[src/rtl/branch_redirect_unit_pkg.sv]
// Shared definitions for the EX-stage branch redirect unit: redirect FSM
// states, the conditional-branch funct3 encodings shared with the branch
// comparator, and the default datapath width.
package branch_redirect_unit_pkg;

    localparam int XLEN_DEF = 32;

    typedef enum logic {
        ST_IDLE    = 1'b0,
        ST_PENDING = 1'b1
    } bru_state_t;

    localparam logic [2:0] F3_BEQ  = 3'b000;
    localparam logic [2:0] F3_BNE  = 3'b001;
    localparam logic [2:0] F3_BLT  = 3'b100;
    localparam logic [2:0] F3_BGE  = 3'b101;
    localparam logic [2:0] F3_BLTU = 3'b110;
    localparam logic [2:0] F3_BGEU = 3'b111;

endpackage

[src/rtl/bru_target_calc.sv]
// Combinational control-transfer target generation.
// Branch/JAL: PC + IMM. JALR: (RS1 + IMM) with bit 0 cleared.
// Sums wrap modulo 2^XLEN. A target with bit 1 set is flagged misaligned.
module bru_target_calc #(
    parameter int XLEN = 32
) (
    input  logic            is_jalr,
    input  logic [XLEN-1:0] ex_pc,
    input  logic [XLEN-1:0] ex_imm,
    input  logic [XLEN-1:0] ex_rs1,
    output logic [XLEN-1:0] target,
    output logic            misaligned
);

    logic [XLEN-1:0] pc_sum;
    logic [XLEN-1:0] rs1_sum;

    assign pc_sum     = ex_pc + ex_imm;
    assign rs1_sum    = ex_rs1 + ex_imm;
    assign target     = is_jalr ? {rs1_sum[XLEN-1:1], 1'b0} : pc_sum;
    assign misaligned = target[1];

endmodule

[src/rtl/branch_redirect_unit.sv]
// EX-stage branch redirect unit. Resolves taken branches, JAL and JALR,
// issues a registered redirect to fetch over a valid/ready handshake,
// pulses the IF/ID and ID/EX flushes and stalls the front end while the
// redirect is outstanding. Misaligned targets raise a one-cycle exception
// pulse instead of redirecting.
// Optional statistics counters are enabled by defining BRU_STATS_EN.
module branch_redirect_unit
    import branch_redirect_unit_pkg::*;
#(
    parameter int XLEN = XLEN_DEF
) (
    input  logic            CLK,
    input  logic            RESET,
    input  logic            EX_VALID,
    input  logic            IS_BRANCH,
    input  logic            IS_JAL,
    input  logic            IS_JALR,
    input  logic            BRANCH_TAKEN,
    input  logic [XLEN-1:0] EX_PC,
    input  logic [XLEN-1:0] EX_IMM,
    input  logic [XLEN-1:0] EX_RS1,
    input  logic            IF_READY,
    output logic            REDIRECT_VALID,
    output logic [XLEN-1:0] REDIRECT_PC,
    output logic            FLUSH_IFID,
    output logic            FLUSH_IDEX,
    output logic            FE_STALL,
    output logic            TARGET_MISALIGNED,
    output logic [31:0]     TAKEN_COUNT,
    output logic [31:0]     STALL_COUNT
);

    bru_state_t      state;
    logic            ctl_event;
    logic [XLEN-1:0] target;
    logic            misaligned;

    assign ctl_event = EX_VALID & ((IS_BRANCH & BRANCH_TAKEN) | IS_JAL | IS_JALR);

    bru_target_calc #(.XLEN(XLEN)) u_target_calc (
        .is_jalr    (IS_JALR),
        .ex_pc      (EX_PC),
        .ex_imm     (EX_IMM),
        .ex_rs1     (EX_RS1),
        .target     (target),
        .misaligned (misaligned)
    );

    // Redirect FSM with registered redirect, flush, stall and exception outputs
    always_ff @(posedge CLK or posedge RESET) begin
        if (RESET) begin
            state             <= ST_IDLE;
            REDIRECT_VALID    <= 1'b0;
            REDIRECT_PC       <= '0;
            FLUSH_IFID        <= 1'b0;
            FLUSH_IDEX        <= 1'b0;
            FE_STALL          <= 1'b0;
            TARGET_MISALIGNED <= 1'b0;
        end else begin
            FLUSH_IFID        <= 1'b0;
            FLUSH_IDEX        <= 1'b0;
            TARGET_MISALIGNED <= 1'b0;
            case (state)
                ST_IDLE: begin
                    if (ctl_event) begin
                        FLUSH_IFID <= 1'b1;
                        FLUSH_IDEX <= 1'b1;
                        if (misaligned) begin
                            TARGET_MISALIGNED <= 1'b1;
                        end else begin
                            REDIRECT_PC    <= target;
                            REDIRECT_VALID <= 1'b1;
                            FE_STALL       <= 1'b1;
                            state          <= ST_PENDING;
                        end
                    end
                end
                ST_PENDING: begin
                    // EX holds only the flushed bubble here; its inputs are ignored
                    if (IF_READY) begin
                        REDIRECT_VALID <= 1'b0;
                        FE_STALL       <= 1'b0;
                        state          <= ST_IDLE;
                    end
                end
                default: state <= ST_IDLE;
            endcase
        end
    end

`ifdef BRU_STATS_EN
    // Saturating counts of accepted redirects and fetch-backpressure cycles
    always_ff @(posedge CLK or posedge RESET) begin
        if (RESET) begin
            TAKEN_COUNT <= '0;
            STALL_COUNT <= '0;
        end else begin
            if (state == ST_IDLE && ctl_event && !misaligned && TAKEN_COUNT != 32'hFFFF_FFFF) begin
                TAKEN_COUNT <= TAKEN_COUNT + 32'd1;
            end
            if (state == ST_PENDING && !IF_READY && STALL_COUNT != 32'hFFFF_FFFF) begin
                STALL_COUNT <= STALL_COUNT + 32'd1;
            end
        end
    end
`else
    assign TAKEN_COUNT = '0;
    assign STALL_COUNT = '0;
`endif

endmodule

[config.mk]
export PLATFORM = ihp-sg13g2
export DESIGN_NAME = branch_redirect_unit
export DESIGN_NICKNAME = d
export VERILOG_FILES = /design/src/rtl/branch_redirect_unit_pkg.sv /design/src/rtl/bru_target_calc.sv /design/src/rtl/branch_redirect_unit.sv
export SDC_FILE = /design/constraint.sdc
export NUM_CORES = 1
export LEC_CHECK = 0
export BUFFER_PORTS_ARGS = -buffer_cell sg13g2_buf_4
export CORE_UTILIZATION = 35
export CTS_BUF_LIST = sg13g2_buf_4 sg13g2_buf_8
export DETAILED_ROUTE_END_ITERATION = 7
export SLEW_MARGIN = 10
export SYNTH_ARGS = -nofsm -noshare
export SYNTH_HDL_FRONTEND = slang
export SYNTH_SLANG_ARGS = --single-unit
[constraint.sdc]
create_clock -name CLK -period 2.6 [get_ports CLK]
set_input_delay 0.13 -clock CLK [delete_from_list [all_inputs] [get_ports CLK]]
set_output_delay 0.13 -clock CLK [all_outputs]
set_load 0.01 [all_outputs]
# Word level (Yosys, flattened, before mapping)
# Index checks and enable logic that the tools add are counted.
[totals]
input_bits = 104
ff_bits = 35
[classes]
eq_ne = 3
n_bitwise = 6
addsub = 2
n_reduce_logical = 2
mux = 14
[op_table]
columns = ["cell", "n"]
rows = [
  ["$add 32x32->32", 2],
  ["$mux 32", 1],
  ["$mux 1", 11],
  ["$ne 2x2->1 const B", 3],
  ["$reduce_and 3->1", 2],
  ["$pmux 1 s2", 2],
  ["$and 1x1->1", 2],
  ["$not 1->1", 2],
  ["$or 1x1->1", 2],
]

# Depth between registers and ports, before layout
# Gate-level depths: netlist of run 1.
[logic_depth]
ltp_word = 6
ltp_mapped = 18

# Cells and area by module
# From an unflattened synthesis of run 1, not the netlist that was laid out.
[unflattened]
hier_cells = 748
area_unflattened_um2 = 8973.6
[by_module_without_submodules]
columns = ["mod", "area_per_inst_um2", "n_inst", "cells_per_inst"]
rows = [
  ["bru_target_calc", 5878.2, 1, 598],
  ["branch_redirect_unit", 3095.3, 1, 150],
]

# Worst setup path after synthesis of run 1
# OpenSTA, ideal clock, no wires.
[synth_path]
kind = "input -> register"
start = "input port EX_IMM[5]"
end = "register REDIRECT_PC[30]"
arrival_time_ps = 2051
path_buffers = 3
setup_slack_ps = 421
stages = 17
cell_sequence = "buf_4 -> nor2_1 -> or4_1 -> nand2b_1 -> a21o_1 -> and3_2 -> a221oi_1 -> a221oi_1 -> or3_1 -> buf_4 -> and3_1 -> buf_4 -> or3_1 -> a221oi_1 -> a21o_1 -> nand3_1 -> a22oi_1"
[synth_via]
elab_chain_len = 2
elab_cells_between_ends = 3
[synth_rtl]
columns = ["item", "line_no", "text"]
rows = [
  ["from (decl)", "branch_redirect_unit.sv:20", "input logic [XLEN-1:0] EX_IMM,"],
  ["$add 32x32->32, on equally long branches", "bru_target_calc.sv:18, bru_target_calc.sv:19", ""],
  ["$mux 32 (*)", "bru_target_calc.sv:20", "assign target = is_jalr ? {rs1_sum[XLEN-1:1], 1'b0} : pc_sum;"],
  ["to (signal assigned)", "branch_redirect_unit.sv:71", "REDIRECT_PC <= target;"],
  ["to (decl)", "branch_redirect_unit.sv:24", "output logic [XLEN-1:0] REDIRECT_PC,"],
]
# Mark *: on every way between the ends. The rest lies on a longest branch, timed or not.
# A chain may end at the register's enable or synchronous reset.

# Worst setup path after layout of run 1
[layout_path]
start = "input port EX_IMM[1]"
end = "register REDIRECT_PC[31]"
[layout_via]
elab_chain_len = 4
elab_cells_between_ends = 5
[layout_rtl]
columns = ["item", "line_no"]
rows = [
  ["$add 32x32->32, on equally long branches", "bru_target_calc.sv:18, bru_target_calc.sv:19"],
  ["$mux 32 (*)", "bru_target_calc.sv:20"],
  ["$not 1->1 (no source line)", "-"],
  ["$reduce_and 3->1 (no source line)", "-"],
]
# Marked as above.

==> run summary, run 1 <==
The smallest setup slack after layout came out at approximately 0.30 ns. The total of cells resized after clock tree synthesis came out at 0. The flow ran to the end, and the final reports show no timing, DRC or antenna violations. The number of flip-flops and latches in the synthesized netlist came out at 35. Across the routed clock network, the largest skew measured is approximately 0.0026 ns.

The power density over the cells is approximately 220 mW/mm². Counting stages on the worst path, the most repeated cell is sg13g2_a21oi_1. The tightest hold margin came out at 0.108 ns. The max-fanout violation count was 0. The die covers 0.0400 mm². The area overhead of the layout relative to synthesis came out at 20.1%. For this run, the total global-route usage over all layers was measured as 0.0776.

The total of warnings raised by yosys is 1. The weighted congestion reported at the end of routability-driven placement came out at between 0.5 and 0.6. Among all stages on the critical path, the largest delay is contributed by sg13g2_a221oi_1.

The insertion delay of the later-clocked pin in the worst-skew pair is about 0.17 ns. The slew at the pin closest to its max-slew limit is 0.307 ns. The first detailed-routing pass took 5 iterations. The type of element launching the critical path is a primary input. The kind of critical path is in -> reg. The H-tree generated during clock tree synthesis spans 3 levels. The die is roughly 200 µm tall. The count of different cell masters after synthesis is 33. The count of cells in the finished layout, fillers not included, comes to 979. For hold timing, the worst endpoint is state. The post-place setup slack is 0.0854 ns.

After synthesis, the cell types taking the most area are sg13g2_dfrbpq_1, sg13g2_o21ai_1, sg13g2_xnor2_1, sg13g2_buf_1, sg13g2_a21oi_1. The maximum clock frequency is between 400 and 500 MHz. The total negative slack came out at 0 ns.

The final-report setup violation count came out at 0. The biggest cell delay along the critical path came out at 0.26 ns. The static leakage is roughly 1000 nW. The total number of placement rows came out at 43. The clock drives 35 sinks.

After synthesis, the most frequently instantiated cells are sg13g2_buf_1, sg13g2_o21ai_1, sg13g2_nand2_1. Traced cell by cell, the critical path runs through buf_4 > a22oi_1 > or4_1 > nand4_1 > nand3_1 > a221oi_1 > nor3_1 > a21oi_1 > and3_1 > o21ai_1 > a21oi_1 > nor2_1 > a21oi_1 > mux2_1 > or4_1. The netlist area before placement is around 0.0095 mm².

The TritonCTS clock tree is built. The number of max-capacitance violations reported came out at 0. The final worst-path cycle share is 0.886. No sink is reached through more buffers than the 2 on the longest clock path. The cell count after placement is approximately 970. The number of buffers added on ports is approximately 140.

After detailed routing, the total wire length is roughly 24 mm. The cell at the root of the clock tree is sg13g2_buf_8. The fraction of the core area covered by cells at the end of the flow is 0.427. For this design, the CTS-stage hold fixing added 0 buffers. The largest vdd supply drop is slightly below 5000 µV. The via density per instance came out at roughly 5.6.

For this design the top-level I/O count stands at between 200 and 250. The sequential cells in the finished layout cover a total of 0.00171 mm². After clock tree synthesis, the clock-pin slew on the worst setup and hold paths is roughly 0.03 ns. The largest total area in the synthesized netlist belongs to sg13g2_dfrbpq_1. Summed over all nets, the half-perimeter wirelength after detailed placement is 20.5 mm. The wire length of the first global-routing pass came out at 36.5 mm. The number of violations reported at the end of detailed-routing iteration 0 is ~270. After filler insertion, the fill cell instance count of the layout stands at between 1500 and 2000. The final antenna diode count came out at 0. The net count of the finished layout is roughly 1100. Measured in cells, the most critical reg-to-reg path has a length of 7. The worst hold path passes through 2 cells. The worst register-to-register path ends at REDIRECT_PC[12]. The detailed-route via count came out at between 5000 and 6000. The number of remaining DRC errors is 0.

The total congestion overflow after global routing is 0. The post-synthesis cell count came out at about 860. Of all nets on the critical path, the largest fanout is 6.

The family with the most delay on the worst path is simple AND/OR/NAND/NOR gates. The cell area after layout is around 0.011 mm². The overall power of the completed layout came out at 2.49 mW. The maximum number of pins on one net before global-route repair is 9. After detailed routing, the average wire length per cell comes to 24.0 µm.

In the synthesized netlist the dominant register cell turns out to be sg13g2_dfrbpq_1. The worst slew margin relative to its limit came out at 0.878. Setup repair after global routing left no endpoint under its margin. The number of CTS-inserted buffers came out at 9.

The reg-to-reg setup timing slack is roughly 1.2 ns. The number of buffers inserted to repair setup after CTS is 0. Among all cell types in the netlist, the one instantiated most often is sg13g2_buf_1. The sequential share of the synthesized area is 0.180. The worst hold path belongs to the class in -> reg. The routed length on Metal2 is between 10 and 15 mm.

The number of global-route vias before repair came to about 5800. The overall die width came out at 200 µm. A synthesized cell averages ~11 µm². The number of pins exceeding their max-slew limit in the final report was 0.

The Metal4 layer wire length in the routed design is approximately 540 µm. The instance area after placement is 0.0112 mm². The ratio of cells with drive above 1 in the final layout came out at 0.157. At the worst endpoint, the required time is between 2 and 3 ns. The count of nets left with antenna violations once routing finished came out at 0. For the worst setup path, the data arrival time is about 2.4 ns. STA classifies the critical path endpoint as a flop. The initial antenna violation count is 0. The well-tap cell count is 0. The initial utilization of the core area, before any placement, comes to 0.356. The worst min-delay path startpoint is IF_READY. The number of buffers and inverters on the critical path came out at 1. Of the post-synthesis cell area, the dominant cell type holds 0.180.

The routed design could run at a clock period as short as 2.30 ns. Detailed routing placed a total of 11.3 mm of wire on Metal3. The startpoint identified for the worst register-to-register timing path is state.

The area of the placeable core came out at about 0.027 mm². The area of the multi-input gates is 0.00648 mm². The number of hold violations in the final report is 0.
-- sequential cells by signal, indices dropped and copies added, names as in the netlist --
name / count
FE_STALL: 1
FLUSH_IDEX: 1
REDIRECT_PC: 31
TARGET_MISALIGNED: 1
state: 1
-- area by class of cell --
| cell class | count | area share |
|---|---|---|
| flip-flops and latches | 35 | 0.150 |
| clock inverters | 5 | 0.00238 |
| repair buffers | 181 | 0.203 |
| inverters | 38 | 0.0181 |
| clock buffers | 9 | 0.0186 |
| multi-input cells | 646 | 0.567 |
| tie cells | 65 | 0.0412 |
-- placed cells by master (no fill, tap or decap), types with 27 or more instances in the layout --
cell type and count:
sg13g2_a21oi_1 78, sg13g2_and2_1 27, sg13g2_buf_1 41, sg13g2_buf_4 139, sg13g2_dfrbpq_1 35, sg13g2_inv_1 43
sg13g2_nand2_1 79, sg13g2_nand3_1 33, sg13g2_nor2_1 76, sg13g2_o21ai_1 97, sg13g2_tielo 65, sg13g2_xnor2_1 56
sg13g2_xor2_1 27
-- cells by family (layout without fill, tap and decap cells) --
logic type	Yosys count	in the layout	synth area share
flops	35	35	0.180
buf+inv	173	233	0.139
compound gates	225	225	0.236
simple gates	332	332	0.307
mux	6	6	0.0114
other cells	1	65	0.000762
xor+xnor	83	83	0.126
-- power by group --
group          switching (mW)  internal, mW
Sequential             0.0749         0.984
Combinational           0.514         0.508
Clock                   0.153         0.259
-- worst register-to-register path: cells and delay by family, from the launching register on --
kind | cells | stage delay (ns)
compound gates | 1 | 0.10
buf+inv | 4 | 0.62
flops | 1 | 0.19
simple gates | 2 | 0.37
-- metal layers --
metal / vias up / part of all wire / track usage
Metal5: - / 0 / 0
Metal4: 0 / 0.023 / 0.00177
Metal3: 78 / 0.48 / 0.133
Metal2: 2428 / 0.50 / 0.179
Metal1: 3022 / - / -
-- worst max-delay path by stage --
| stage | startpoint | to | slack [ns] | cells past startpoint |
|---|---|---|---|---|
| floorplan | EX_IMM[5] | REDIRECT_PC[30] | 0.42 | 17 |
| global placement | EX_IMM[7] | REDIRECT_PC[31] | 0.21 | 16 |
| detailed placement | EX_IMM[1] | REDIRECT_PC[31] | 0.09 | 15 |
| CTS | EX_IMM[1] | REDIRECT_PC[31] | 0.27 | 15 |
| global route | EX_IMM[7] | REDIRECT_PC[31] | 0.04 | 16 |
| finish | EX_IMM[1] | REDIRECT_PC[31] | 0.30 | 15 |
Note: power is estimated with default switching activity, not from simulation.
==> run 2, diff against run 1 <==
Settings changed: ABC_AREA set to 1.
==> run summary, run 2 <==
The total negative slack came out at -4.50 ns. After detailed routing, the number of remaining DRC violations is 0. The number of global-route vias before repair came out at 5798. a little over 200 I/O pins were placed. The number of CTS-inserted buffers is 9.

Headroom to the max-slew limit came out at 0.905. The maximum number of pins on one net before global-route repair came out at 9. By instance count, the cell type seen most on the critical path is sg13g2_buf_1. The number of violations reported at the end of detailed-routing iteration 0 is 243. The post-synthesis cell count came out at just over 800.

For this design, the CTS-stage hold fixing added 0 buffers. 0 antenna diodes ended up in the layout. The weighted congestion reported at the end of routability-driven placement came out at between 0.5 and 0.6. The top fanout value on the critical path is 2. STA classifies the critical path endpoint as a flop. Across the routed clock network, the largest skew measured is around 0.0047 ns. TritonCTS built the clock tree. The number of hold violations in the final report was 0. Relative to the synthesized area, the layout overhead comes to 47.7%. The floorplan step defined a die boundary enclosing around 0.035 mm². The final-report setup violation count came out at 11. After detailed routing, the number of vias per cell comes to approximately 4.9.

The length in cells of the worst reg-to-reg path is 10. The count of different cell masters after synthesis is 26. Clock latency on the worst-skew pair, taken at its later pin, is between 0.15 and 0.2 ns.

The register with the most flip-flops in the layout has 31 of them. The count of clock tree sinks came out at 35. For this run, the top clock speed supported by timing is 305 MHz. Among all stages on the critical path, the largest delay is contributed by sg13g2_o21ai_1. The well-tap cell count came out at 0. The wire length of the first global-routing pass is about 35 mm. The largest total area in the synthesized netlist belongs to sg13g2_dfrbpq_1.

The overall die width is about 190 µm. The total congestion overflow after global routing came out at 0. The largest vdd supply drop came out at about 4300 µV. The flip-flop and latch area is ~0.0017 mm². The cell at the root of the clock tree is sg13g2_buf_8. The sequential share of the synthesized area came out at 0.210.

The slew at the pin closest to its max-slew limit is 0.238 ns. Dividing the final minimum period by the clock period gives 1.26. In this run the cell area of the synthesized design comes to 0.00816 mm². Summed over all cells, the static leakage comes to about 750 nW. More flip-flops sit in one register than any other, and that register is REDIRECT_PC. Sorting the synthesized cells by how often they occur yields sg13g2_nand2_1, sg13g2_inv_1, sg13g2_buf_1. The first-pass detailed-route iteration total came out at 4. The number of pins exceeding their max-slew limit in the final report came to 0.

In the final layout, the share of cells above drive strength 1 is 0.182. The detailed-route via count came out at 5800. The max-fanout violation count was 0. The path class of the tightest hold or removal check is in -> reg. Synthesis inferred 35 register bits.

The initial antenna violation count came to 0. The run finished, with violations left. The number of buffers and inverters on the critical path is 35.

The biggest cell delay along the critical path came out at about 0.16 ns. The area of the placeable core is about 0.023 mm². The critical path depth in cells is 47. Summed over all nets, the half-perimeter wirelength after detailed placement is 17.9 mm.

STA classifies the critical path startpoint as a primary input. The library cells used most frequently in the layout, excluding fill and tap cells, are sg13g2_buf_1, sg13g2_nand2_1, sg13g2_buf_4, sg13g2_inv_1, sg13g2_tielo. The library cell used most frequently in the layout, excluding fill and tap cells, is sg13g2_buf_1. The level count of the clock H-tree came out at 3. The reg-to-reg setup timing slack came out at roughly 0.9 ns.

The effective utilization at floorplan is 0.355. The power density over the cells came out at a little over 200 mW/mm². The endpoint arrival time on the critical path is between 3 and 4 ns. The number of cells traversed by the worst hold path is 2. The die extent in y came out at 188 µm. After synthesis, the mean cell area works out to between 10 and 15 µm².

The area of the multi-input gates came out at 0.00512 mm². Of the post-synthesis cell area, the dominant cell type holds 0.210. The net count of the finished layout is between 1000 and 1500. The longest clock path from root to sink contains 2 buffers. For this block, the routed nets add up to roughly 23 mm of wire. Once detail routing completed, the nets flagged for antenna violations numbered 0.

The number of max-capacitance violations reported came out at 0. The critical path is of the in -> reg type. The data required time at the worst endpoint came out at 2.65 ns. For this run, the number of Yosys warnings is 1. The number of fill cells in the layout is about 1500.

The average wire per standard cell is about 19 µm. The smallest setup slack after layout is -0.680 ns. The clock period minus worst slack came out at between 3 and 4 ns.

The most common cell in the netlist is sg13g2_nand2_1. The leading register cell type out of synthesis is sg13g2_dfrbpq_1. The total number of placement rows is 40. For this run, the total global-route usage over all layers was measured as 0.0843. The overall power of the completed layout is around 2.5 mW.

The number of buffers added on ports came out at 139. Ranked by total cell area, the synthesized netlist is headed by sg13g2_dfrbpq_1, sg13g2_nand2_1, sg13g2_inv_1, sg13g2_a21oi_1, sg13g2_buf_1. The checks that failed: setup timing. Setup repair after global routing could not meet its margin everywhere.

Among cell families on the critical path, the largest total delay comes from buffers and inverters. The clock transition time at the flip-flop clock pins of the worst setup and hold paths came out at about 0.03 ns.
[run 2: changes by cell type after synthesis, sizes merged, moves of 19 or more]
| cell | change |
|---|---|
| a221oi | -19 |
| nor2 | -49 |
| xor2 | -21 |
| nand2 | +159 |
| xnor2 | -47 |
| inv | +93 |
| nor3 | -23 |
| nand2b | +43 |
| and2 | -21 |
| o21ai | -71 |
| nand3 | +26 |
| buf | -55 |
[run 2: power breakdown]
part           switching, mW  internal (mW)
Clock                  0.166          0.260
Sequential            0.0670          0.968
Combinational          0.481          0.557
[run 2: kinds of logic (layout without fill, tap and decap cells)]
kind of cell | Yosys count | in the layout | share of synthesized area
buf+inv | 211 | 514 | 0.168
flops | 35 | 35 | 0.210
other cells | 1 | 65 | 0.000889
mux | 10 | 10 | 0.0222
compound gates | 113 | 113 | 0.132
xor+xnor | 15 | 15 | 0.0267
simple gates | 421 | 421 | 0.440
[run 2: final cells by class]
type | count | area share
clock buffer | 9 | 0.0176
clock inverter | 5 | 0.00226
inverter | 131 | 0.0592
multi-input combinational | 559 | 0.425
sequential | 35 | 0.142
tie | 65 | 0.0391
timing repair buffer | 369 | 0.315
[run 2: final timing paths]
check,from,to
max,EX_IMM[0],REDIRECT_PC[7]
min,IF_READY,state
max reg2reg,state,REDIRECT_PC[15]
min reg2reg,state,FE_STALL
max in group asynchronous,RESET,REDIRECT_PC[23]
min in group asynchronous,RESET,REDIRECT_PC[2]
[run 2: per-stage QoR]
step	util	setup WS (ns)	hold WS [ns]	cell area (µm²)	cells
4_1_cts	0.513	-0.363	0.111	11800	1158
2_1_floorplan	-	-0.0355	0.204	8630	870
3_5_place_dp	0.475	-0.605	0.277	10900	1058
3_3_place_gp	0.475	-0.518	0.270	10900	1058
6_report	0.524	-0.680	0.116	12100	1173
5_1_grt	0.524	-0.925	0.107	12100	1173
[run 2: repair_timing]
action / in CTS / in global routing
setup endpoints to repair: 8 / 15
setup buffers: 86 / 57
pin swaps: 2 / 31
resized for setup: 1 / 25
[run 2: per-layer routing]
layer	wire, µm	share of wire	vias to the layer above	track usage
Metal1	-	-	3145	-
Metal2	11700	0.52	2525	0.207
Metal3	10000	0.44	130	0.136
Metal4	960	0.042	0	0.00113
Metal5	0	0	-	0
==> run 3, diff against run 2 <==
Settings changed: CORE_UTILIZATION 35 to 53, PLACE_DENSITY set to 0.84.
==> run summary, run 3 (same netlist as run 2, synthesis figures left out) <==
The flow ran to the end, but the final reports show violations. The final reports fail on setup timing. The well-tap cell count came out at 0. Of the total power, registers draw 0.391. Setup violations remaining at the end of the flow were counted as 23. The first global-routing pass estimated ~51 mm of wire. The average wire per standard cell came out at roughly 30 µm. After detailed routing, the number of vias per cell comes to around 6.3.

The post-place setup slack came out at -0.558 ns. The maximum number of pins on one net before global-route repair came out at 9. The smallest setup slack after layout is -1.09 ns. The largest individual stage delay along the critical path comes from the cell sg13g2_nand3_1. The cell at the root of the clock tree is sg13g2_buf_4. The worst setup path is of the in -> reg kind. The number of placed I/O pins is just over 200.

REDIRECT_PC holds more flip-flops than any other register. The final worst-path cycle share is 1.42. The share of total power dissipated in the clock network is 0.115.

The clock arrives with 0.0121 ns of skew. Relative to the synthesized area, the layout overhead comes to 64.0%. The data required time at the worst endpoint is approximately 2.7 ns.

The switching share of power came out at 0.355. For the worst-skew pair, the clock arrives at the later sink with an insertion delay of around 0.24 ns. The biggest cell delay along the critical path came out at 0.19 ns.

The proportion of power drawn by combinational gates is 0.494. The clock transition time at the flip-flop clock pins of the worst setup and hold paths came out at ~0.060 ns. STA classifies the critical path endpoint as a flop. The buffer levels on the longest clock path came out at 2.

Max-cap violations in this run came to 0. The total number of placement rows came out at 32. In this design, the critical path's most frequently occurring cell is sg13g2_buf_1. The die is 159 µm wide. At the end of routability-driven placement, the weighted congestion stood at ~0.54.

Power spread over the standard cell area amounts to between 200 and 250 mW/mm². In this run the worst path has a maximum fanout of 2. The area of the multi-input gates is between 0.005 and 0.006 mm². The effective utilization at floorplan is 0.545.

Registers take about 0.0017 mm². The maximum clock frequency is ~270 MHz. The number of pins exceeding their max-slew limit in the final report came out at 0. In the layout the commonest cells are sg13g2_buf_1, sg13g2_nand2_1, sg13g2_buf_4, sg13g2_inv_1, sg13g2_tielo. The level count of the clock H-tree is 3. Clock tree synthesis inserted a total of 9 buffers. The max-fanout violation count was 0. The overall global routing resource usage is 0.173.

The tightest min-delay check is of the in -> reg type. The worst setup path is launched from a primary input. The initial antenna violation count came out at 0. After layout, the minimum clock period comes to between 3 and 4 ns. The final-stage net count is ~1400.

The number of hold violations in the final report came out at 0. The floorplan step defined a core boundary enclosing roughly 0.015 mm². The final antenna diode count came out at 0. STA puts the critical path data arrival time at around 3.8 ns. TritonCTS built the clock tree. The number of fill cells in the layout is roughly 450. The static leakage came out at about 240 nW.

The post-route antenna net violation count came out at 0. The number of flip-flops in the largest register is 31. The worst slew margin relative to its limit is 0.843. The slew at the pin closest to its max-slew limit is 0.393 ns. The count of clock tree sinks came out at 35. After legalization and detailed placement, the total HPWL measured 17.7 mm.

The number of global-route vias before repair is approximately 7100. The number of remaining DRC errors came out at 0. The total detailed-routing wirelength is a little under 40 mm.

The area enclosed by the die boundary is about 0.025 mm². After global routing the overflow that remains totals 0. The die extent in y came out at ~160 µm. During placement, the flow inserted port buffers numbering 139. The largest vdd supply drop came out at 4190 µV. The first-pass detailed-route iteration total came out at 5.

Setup repair after global routing could not meet its margin everywhere. After the first detailed-routing iteration, the DRC count stood at around 1300. Leaving out fill and tap cells, the most frequent cell in the layout is sg13g2_buf_1. The detailed-route via count is roughly 8500. The ratio of cells with drive above 1 in the final layout came out at 0.183. The internal portion of the total power is between 1.5 and 2 mW.

The switching power is ~960 µW. Setup total negative slack on the finished layout was measured at -14.70 ns.
==> run 3: path summary, 6_finish.rpt <==
kind	end	slack, ns	cells past startpoint	start
min in group asynchronous	REDIRECT_PC[15]	0.19	2	RESET
worst min register to register	REDIRECT_PC[31]	0.31	2	REDIRECT_PC[31]
worst min-delay path	state	0.07	2	IF_READY
max in group asynchronous	REDIRECT_PC[29]	1.58	5	RESET
worst max-delay path	REDIRECT_PC[20]	-1.09	41	EX_IMM[0]
worst max register to register	REDIRECT_PC[14]	0.56	10	state
==> run 3: stage by stage <==
step	cell area (µm²)	std cells	power (mW)	utilization	hold slack, ns
2_1_floorplan	8630	870	1.52	-	0.204
3_3_place_gp	11000	1064	1.97	0.732	0.265
3_5_place_dp	11000	1064	1.99	0.732	0.267
4_1_cts	13000	1331	2.41	0.868	0.0483
5_1_grt	13400	1344	2.80	0.894	0.0604
6_report	13400	1344	2.70	0.894	0.0707
==> run 3: power groups by stage <==
stage / clock network, mW / logic (mW) / registers (mW)
4_1_cts: 0.278 / 1.09 / 1.04
3_5_place_dp: 0 / 0.948 / 1.05
5_1_grt: 0.323 / 1.41 / 1.07
6_report: 0.311 / 1.33 / 1.06
2_1_floorplan: 0 / 0.457 / 1.06
3_3_place_gp: 0 / 0.930 / 1.04
==> run 3: routing by layer <==
metal | up-vias | GRT usage | wire length, µm
Metal1 | 3485 | - | -
Metal5 | - | 0 | 379
Metal4 | 89 | 0.0703 | 9730
Metal3 | 1220 | 0.217 | 14200
Metal2 | 3696 | 0.442 | 15400
==> run 3: what timing repair did <==
item	4_1_cts	5_1_grt
hold buffers	0	0
setup buffers	253	168
setup endpoints to repair	7	22
gates resized for setup	8	58
cloned	0	0
pin swaps	9	55
==> run 3: layout make-up <==
| type | instances | area share |
|---|---|---|
| timing repair buffer | 540 | 0.384 |
| tie | 65 | 0.0352 |
| sequential | 35 | 0.128 |
| inverter | 131 | 0.0534 |
| clock inverter | 5 | 0.00203 |
| multi-input combinational | 559 | 0.388 |
| clock buffer | 9 | 0.00976 |
==> run 3: worst max-delay path: cells and delay by family <==
kind | cells | cell delay (ns)
buffers and inverters | 16 | 1.14
AND/OR/NAND/NOR | 22 | 2.10
AO/OA/AOI/OAI | 3 | 0.38
